`src/rtl/sys_defs.sv`:
```
// -----------------------------------------------------------------------------
// sys_defs: shared FU constants, result record and slot state for the FU result
// buffer.
// Revision: 1.0
// -----------------------------------------------------------------------------
`default_nettype none

package sys_defs;

    localparam int NUM_ALU     = 8;
    localparam int NUM_LS      = 4;
    localparam int NUM_MULT    = 4;
    localparam int NUM_BEQ     = 4;
    localparam int ALU_OFFSET  = 0;
    localparam int LS_OFFSET   = ALU_OFFSET + NUM_ALU;
    localparam int MULT_OFFSET = LS_OFFSET + NUM_LS;
    localparam int BEQ_OFFSET  = MULT_OFFSET + NUM_MULT;
    localparam int FU_SIZE     = BEQ_OFFSET + NUM_BEQ;
    localparam int FU_CAT      = 4;
    localparam int XLEN        = 32;
    localparam int TAG_W       = 6;
    localparam int FU_NUM_W    = $clog2(FU_SIZE) + 1;

    typedef struct packed {
        logic [XLEN-1:0]  value;
        logic [TAG_W-1:0] tag;
    } fu_result_t;

    typedef enum logic [0:0] {
        EMPTY = 1'b0,
        FULL  = 1'b1
    } slot_state_e;

    function automatic logic [FU_NUM_W-1:0] popcount(input logic [FU_SIZE-1:0] v);
        logic [FU_NUM_W-1:0] cnt;
        cnt = '0;
        for (int i = 0; i < FU_SIZE; i++) begin
            cnt = cnt + FU_NUM_W'(v[i]);
        end
        return cnt;
    endfunction

endpackage

`default_nettype wire

```
`src/rtl/fu_result_slot.sv`:
```
// -----------------------------------------------------------------------------
// fu_result_slot: single-entry holding register for one FU result, with
// capture, drain, back-to-back refill and squash.
// Revision: 1.0
// -----------------------------------------------------------------------------
`default_nettype none

module fu_result_slot
    import sys_defs::*;
(
    input  logic       clock,
    input  logic       reset,
    input  logic       i_squash,
    input  logic       i_done,
    input  logic       i_drain,
    input  fu_result_t i_result,
    output logic       o_full,
    output logic       o_full_nxt,
    output logic       o_stall,
    output fu_result_t o_result
);

    slot_state_e r_state;
    slot_state_e w_state_nxt;
    fu_result_t  r_result;
    fu_result_t  w_result_nxt;

    always_ff @(posedge clock or posedge reset) begin
        if (reset) begin
            r_state  <= EMPTY;
            r_result <= '0;
        end else begin
            r_state  <= w_state_nxt;
            r_result <= w_result_nxt;
        end
    end

    // A FULL slot that is not drained ignores i_done: its FU is stalled.
    always_comb begin
        w_state_nxt  = r_state;
        w_result_nxt = r_result;
        if (i_squash) begin
            w_state_nxt = EMPTY;
        end else begin
            case (r_state)
                EMPTY: begin
                    if (i_done) begin
                        w_state_nxt  = FULL;
                        w_result_nxt = i_result;
                    end
                end
                FULL: begin
                    if (i_drain) begin
                        if (i_done) begin
                            w_result_nxt = i_result;
                        end else begin
                            w_state_nxt = EMPTY;
                        end
                    end
                end
                default: w_state_nxt = EMPTY;
            endcase
        end
    end

    assign o_full     = (r_state == FULL);
    assign o_full_nxt = (w_state_nxt == FULL);
    assign o_stall    = o_full && !i_drain;
    assign o_result   = r_result;

endmodule

`default_nettype wire

```
`src/rtl/fu_result_buffer.sv`:
```
// -----------------------------------------------------------------------------
// fu_result_buffer: per-FU result slots, grant decode from the FU selector,
// registered CDB broadcast and occupancy count.
// Revision: 1.0
// -----------------------------------------------------------------------------
`default_nettype none

module fu_result_buffer
    import sys_defs::*;
(
    input  logic                     clock,
    input  logic                     reset,
    input  logic                     squash,
    input  logic [FU_SIZE-1:0]       fu_done,
    input  logic [FU_SIZE*XLEN-1:0]  fu_value,
    input  logic [FU_SIZE*TAG_W-1:0] fu_tag,
    output logic [FU_SIZE-1:0]       fu_stall,
    output logic [FU_SIZE-1:0]       fu_result_valid,
    input  logic [FU_NUM_W-1:0]      fu_num,
    input  logic [FU_CAT-1:0]        cat_select,
    output logic                     cdb_valid,
    output logic [XLEN-1:0]          cdb_value,
    output logic [TAG_W-1:0]         cdb_tag,
    output logic [FU_NUM_W-1:0]      busy_count
);

    logic               w_grant_valid;
    logic [FU_SIZE-1:0] w_drain;
    logic [FU_SIZE-1:0] w_full;
    logic [FU_SIZE-1:0] w_full_nxt;
    fu_result_t         w_slot_res [FU_SIZE];
    logic [XLEN-1:0]    w_sel_value;
    logic [TAG_W-1:0]   w_sel_tag;
    logic               w_any_drain;

    // fu_num==0 alone is indistinguishable from "no selection"; cat_select qualifies it.
    assign w_grant_valid = |cat_select;

    generate
        for (genvar i = 0; i < FU_SIZE; i++) begin : g_slot
            fu_result_t w_in;
            assign w_in.value = fu_value[i*XLEN +: XLEN];
            assign w_in.tag   = fu_tag[i*TAG_W +: TAG_W];
            assign w_drain[i] = w_grant_valid && (fu_num == FU_NUM_W'(i)) && w_full[i];

            fu_result_slot u_slot (
                .clock      (clock),
                .reset      (reset),
                .i_squash   (squash),
                .i_done     (fu_done[i]),
                .i_drain    (w_drain[i]),
                .i_result   (w_in),
                .o_full     (w_full[i]),
                .o_full_nxt (w_full_nxt[i]),
                .o_stall    (fu_stall[i]),
                .o_result   (w_slot_res[i])
            );
        end
    endgenerate

    assign fu_result_valid = w_full;
    assign w_any_drain     = |w_drain;

    // w_drain is at most one-hot, so an AND-OR mux suffices.
    always_comb begin
        w_sel_value = '0;
        w_sel_tag   = '0;
        for (int i = 0; i < FU_SIZE; i++) begin
            if (w_drain[i]) begin
                w_sel_value = w_sel_value | w_slot_res[i].value;
                w_sel_tag   = w_sel_tag | w_slot_res[i].tag;
            end
        end
    end

    always_ff @(posedge clock or posedge reset) begin
        if (reset) begin
            cdb_valid  <= 1'b0;
            cdb_value  <= '0;
            cdb_tag    <= '0;
            busy_count <= '0;
        end else begin
            busy_count <= popcount(w_full_nxt);
            if (!squash && w_any_drain) begin
                cdb_valid <= 1'b1;
                cdb_value <= w_sel_value;
                cdb_tag   <= w_sel_tag;
            end else begin
                cdb_valid <= 1'b0;
            end
        end
    end

endmodule

`default_nettype wire

```
`config.mk`:
```
export PLATFORM = ihp-sg13g2
export DESIGN_NAME = fu_result_buffer
export DESIGN_NICKNAME = d
export VERILOG_FILES = /design/src/rtl/sys_defs.sv /design/src/rtl/fu_result_slot.sv /design/src/rtl/fu_result_buffer.sv
export SDC_FILE = /design/constraint.sdc
export NUM_CORES = 2
export LEC_CHECK = 0
export BUFFER_PORTS_ARGS = -buffer_cell sg13g2_buf_4
export CAP_MARGIN = 20
export CORE_MARGIN = 18
export CORE_UTILIZATION = 59
export DETAILED_ROUTE_END_ITERATION = 6
export PLACE_DENSITY_LB_ADDON = 0.3
export SLEW_MARGIN = 20
export SYNTH_ARGS = -nofsm -noshare
export SYNTH_HDL_FRONTEND = slang
export SYNTH_SLANG_ARGS = --single-unit
```
`constraint.sdc`:
```
create_clock -name clock -period 46.2 [get_ports clock]
set_input_delay 9.24 -clock clock [delete_from_list [all_inputs] [get_ports clock]]
set_output_delay 9.24 -clock clock [all_outputs]
set_load 0.05 [all_outputs]
```
After elaboration in Yosys (flattened, before gate mapping)
Index checks and enable logic that the tools add are counted.
{ "totals": {"out_inout_bits": 85, "wordCells": 467, "register_bits": 825, "inputBits": 793} }
{ "op_classes": {"n_eq_ne": 39, "bitwise_logic": 59, "n_addsub": 19, "mux": 181, "n_reduce_logical": 105} }
{ "op_table": {"columns": ["op", "n"], "rows": [
  ["38-bit two-way mux", 40],
  ["38-bit case mux with 2 select lines", 20],
  ["32-bit two-way mux", 20],
  ["32-bit OR", 19],
  ["6-bit two-way mux", 20],
  ["6-bit OR", 19],
  ["6-bit by 1-bit adder with 6-bit output", 14],
  ["1-bit logical AND", 61],
  ["1-bit two-way mux", 61],
  ["6-bit by 4-bit == test with 1-bit output, second input constant", 8],
  ["2-bit by 1-bit != test with 1-bit output, second input constant", 20],
  ["1-bit case mux with 2 select lines", 20],
  ["2-bit AND reduction", 20],
  ["6-bit by 3-bit == test with 1-bit output, second input constant", 4],
  ["6-bit by 5-bit == test with 1-bit output, second input constant", 4],
  ["1-bit logical NOT", 21],
  ["1-bit inverter", 21],
  ["20-bit OR reduction", 1],
  ["6-bit by 2-bit == test with 1-bit output, second input constant", 2],
  ["5-bit by 1-bit adder with 6-bit output", 1],
  ["6-bit by 1-bit == test with 1-bit output, second input constant", 1],
  ["6-bit logical NOT", 1],
  ["4-bit by 1-bit adder with 5-bit output", 1],
  ["3-bit by 1-bit adder with 4-bit output", 1],
  ["other kinds (3)", 3]
]} }

Longest topological paths before layout
{ "logic_depth": {"word_depth": 42, "depth_mapped": 22, "ltp_nobuf": 15} }

Cells and area by module
From an unflattened synthesis, not the netlist that was laid out.
{ "hier_totals": {"cells_unflattened": 2726, "area_unflattened_um2": 66232.9} }
{ "by_module_without_submodules": {"columns": ["mod", "instances", "area_per_inst_um2", "seq_area_each_um2", "cells_each"], "rows": [
  ["fu_result_slot", 20, 2734.3, 1910.6, 87],
  ["fu_result_buffer", 1, 11546.8, 2155.5, 986]
]} }

Worst setup path before layout
Ideal clock, no wire load.
{ "synth_timing": {"path_kind": "input-to-output", "startpoint": "in cat_select[2]", "endpoint": "out fu_stall[7]", "setup_slack_ns": 26.695, "path_buffers": 5, "required_ns": 36.960, "t_arrival_ns": 10.265, "stages": 10, "path_cell_list": "or4_1 > buf_2 > buf_2 > and3_1 > buf_1 > and4_1 > buf_1 > nand2b_1 > inv_1 > buf_1"} }
{ "synth_via": {"elab_chain_len": 5} }
{ "synth_rtl": {"columns": ["element", "line_no", "text"], "rows": [
  ["start: declaration", "fu_result_buffer.sv:20", "input logic [FU_CAT-1:0] cat_select,"],
  ["4-bit OR reduction", "fu_result_buffer.sv:37", "assign w_grant_valid = |cat_select;"],
  ["1-bit logical AND (2 in series)", "fu_result_buffer.sv:44", "assign w_drain[i] = w_grant_valid && (fu_num == FU_NUM_W'(i)) && w_full[i];"],
  ["1-bit logical NOT", "fu_result_slot.sv:68", "assign o_stall = o_full && !i_drain;"],
  ["1-bit logical AND", "fu_result_slot.sv:68", null],
  ["end: declaration", "fu_result_buffer.sv:17", "output logic [FU_SIZE-1:0] fu_stall,"]
]} }
Every way passes these cells.

Final worst setup path
{ "layout_timing": {"startpoint": "in fu_num[4]", "endpoint": "out fu_stall[12]"} }
{ "layout_via": {"elab_chain_len": 5} }
{ "layout_rtl": {"columns": ["element", "line_no", "text"], "rows": [
  ["start: declaration", "fu_result_buffer.sv:19", "input logic [FU_NUM_W-1:0] fu_num,"],
  ["6-bit by 4-bit == test with 1-bit output", "fu_result_buffer.sv:44", null],
  ["1-bit logical AND (2 in series)", "fu_result_buffer.sv:44", null],
  ["1-bit logical NOT", "fu_result_slot.sv:68", null],
  ["1-bit logical AND", "fu_result_slot.sv:68", null]
]} }
Every way passes these cells.

==> results.yml <==
status:
  status: "complete, but fails checks"
  violations: "fanout limit"
power:
  power_density_mw_per_mm2: 24.32
  combPwrFrac_pct: 12.2
  p_int_w: 0.001673
  switchingPower_w: 0.0003901
  p_sw_share_pct: 18.88
  power_leakage_nw: 2494
  clkPwrFrac_pct: 29.9
  vdd_drop_max_mv: 0.2944
  power_w: 0.002066
  seq_power_share_pct: 57.9
critical_path:
  end_kind: "primary output"
  r2r_start: "g_slot[14].u_slot.o_full"
  path_cells: "buf_4 > nor2_1 > nand4_1 > nor2_1 > nor2_1 > buf_4"
  cp_num_buf_inv: 2
  cp-start-kind: "primary input"
  slowest_delay_ns: 0.36
  crit_start: "fu_num[4]"
  cp_max_fo: 7
  critical_path_required_ns: 36.96
  critPathKind: "in -> out"
  cpMostUsedCell: "nor2_1"
  worstPathArrival_ns: 10.49
  critPathTopFamily: "simple AND/OR/NAND/NOR gates"
  slowest_stage: "nor2_1"
cts:
  cts_setup_buffers: 0
  cts_hold_buf: 0
  clk_pin_slew_worst_paths_ns: 0.02
  cts_resized: 0
  clock_path_buffers: 3
  cts_tree: "built"
  numCtsBuffers: 120
  h-tree-depth: 4
  clk-insertion-delay-late_ns: 0.36
  cts-root-buf: "buf_16"
  cts.sinks: 824
place:
  place_ws_ns: 26.56
  port_buffers: 876
  post-place-cells: 3781
  hpwl_um: 170100
  routabilityCongestion: 0.6731
global_route:
  grt_overflow_total: 0
  first_global_vias: 30620
  grt_pass1_wl_um: 285400
  antenna_found_initial: 0
  grt_start_max_net_pins: 17
  grt_usage_pct: 19.07
timing:
  hold_viol_final: 0
  setup_violations: 0
  setup_tns_ns: 0
  layout_setup_ws_ns: 26.47
  rsz0062_at_grt: "no"
  finalCriticalPeriod_ns: 19.73
  fin_crit_sh_pct: 42.70
  fmax_ghz: 0.05069
  slew_headroom_pct: 45.49
  drv_fanout: 1
  slew_viol_final: 0
  tightest_slew_ns: 1.367
  finalClockSkew_ns: 0.01353
  timing.hold.ws_ns: 0.3046
yosys:
  synth_nets: 3595
  yosys-top-cells-area: "dfrbpq_1 61%, mux2_1 21%, a22oi_1 6.5%, buf_1 2.8%, nand4_1 1.4%"
  synth-seq-cells: 824
  synth.largest_area_cell: "dfrbpq_1"
  synth_area_mm2: 0.06574
  avgSynthCellArea_um2: 23.46
  yosysTopAreaCellShare_pct: 61.42
  synth_cell_types: 36
  ys_seq_area_share_pct: 61.42
  synth_warnings: 1
  netlist_instances: 2802
die:
  design.die.area_mm2: 0.1368
  start_util_pct: 59.33
  ios: 878
  core_mm2: 0.1108
  tap-cell-count: 0
  fp-row-count: 88
  die_h_um: 369.8
  die_w_um: 369.8
routing:
  detail_route.vias_per_cell: 7.643
  drt_iter0_markers: 2476
  drc: 0
  top_layer: "Metal5"
  avgRoutedWirePerCell_um: 53.20
  route.vias.total: 29890
  wl_metal2_um: 95530
  wl_metal3_um: 96870
  drt-total-wl_um: 208000
  first_pass_iters: 5
  ant_nets: 0
  metal4WireLength_um: 12480
worst_hold_path:
  hp-start: "cdb_value[22]"
  hp-class: "reg -> reg"
layout:
  layout-drive-gt1-share_pct: 25.98
  fin_cells: 3910
  syn_to_final_growth_pct: 29.23
  layout.nets: 4696
  diodes: 0
job:
  cap_violations: 0
cell usage after synthesis, drive strengths merged:
| master | n |
|---|---|
| a21o | 15 |
| a21oi | 62 |
| a221oi | 5 |
| a22oi | 391 |
| and2 | 18 |
| and3 | 18 |
| and4 | 3 |
| buf | 266 |
| dfrbpq | 824 |
| inv | 39 |
| mux2 | 764 |
| nand2 | 62 |
| nand2b | 8 |
| nand3 | 6 |
| nand4 | 87 |
| nor2 | 80 |
| nor2b | 14 |
| nor3 | 66 |
| nor4 | 11 |
| o21ai | 24 |
| or2 | 4 |
| or3 | 2 |
| or4 | 3 |
| tielo | 1 |
| xnor2 | 24 |
| xor2 | 5 |
per-layer routing:
metal	GRT usage, %	vias up
Metal4	1.284	101
Metal3	31.86	1666
Metal5	0.9128	-
Metal1	-	13230
Metal2	43.31	14880
cells by family after synthesis:
family | after synthesis | share of synthesized area [%]
AOI/OAI and AO/OA | 497 | 8.074
xor gates and xnor gates | 29 | 0.6405
buffers and inverters | 305 | 3.407
DFF | 824 | 61.42
muxes | 764 | 21.10
other | 1 | 0.01104
and+or+nand+nor | 382 | 5.353
power by group through the flow:
stage / Combinational, W / Clock [W] / Sequential [W]
2_1_floorplan: 0.000122 / 0 / 0.00126
3_3_place_gp: 0.000240 / 0 / 0.00119
3_5_place_dp: 0.000246 / 0 / 0.00120
4_1_cts: 0.000249 / 0.000612 / 0.00119
5_1_grt: 0.000264 / 0.000635 / 0.00120
6_report: 0.000252 / 0.000618 / 0.00120
worst paths after layout:
kind                                                  end  slack [ns]  cells past startpoint
setup / recovery                             fu_stall[12]       26.47                      6
max in group asynchronous   g_slot[8].u_slot.o_result[11]       34.73                     11
hold reg to reg                             cdb_value[22]        0.30                      2
setup reg to reg           g_slot[14].u_slot.o_result[20]       43.27                      8
min in group asynchronous   g_slot[4].u_slot.o_result[29]        9.25                      2
hold / removal                              cdb_value[22]        0.30                      2
cells in the final DEF, fill, tap and decap left out, types with 13 or more instances in the layout:
| cell type | instances |
|---|---|
| a21o_1 | 15 |
| a21oi_1 | 58 |
| a22oi_1 | 391 |
| and2_1 | 18 |
| and3_1 | 18 |
| buf_1 | 369 |
| buf_16 | 129 |
| buf_4 | 876 |
| dfrbpq_1 | 824 |
| inv_1 | 39 |
| mux2_1 | 762 |
| nand2_1 | 62 |
| nand4_1 | 87 |
| nor2_1 | 79 |
| nor2b_1 | 13 |
| nor3_1 | 65 |
| o21ai_1 | 24 |
| xnor2_1 | 24 |
metrics by stage:
stage	area (µm²)	utilization, %
after global placement	79110	71.39
after CTS	84960	76.67
after global routing	84960	76.67
after detailed placement	79110	71.39
after floorplan	65740	-
final	84960	76.67
final cells by class:
type,count,area [µm²]
Clock buffer,129,5851
Fill cell,3813,25850
Inverter,39,212.3
Multi-Input combinational cell,1672,23130
Sequential cell,824,40370
Tie cell,1,7.258
Timing Repair Buffer,1245,15390
state kept, by name, indices dropped and copies added (netlist names):
name,cells
busy_count,5
cdb_tag,6
cdb_valid,1
cdb_value,32
g_slot.u_slot.o_full,20
g_slot.u_slot.o_result,760
tightest hold or removal path: stages, from the launching register on:
cell and delay [ns]:
dfrbpq_1 0.18, nor2_1 0.06, a21oi_1 0.03
Note: power is estimated with default switching activity, not from simulation.
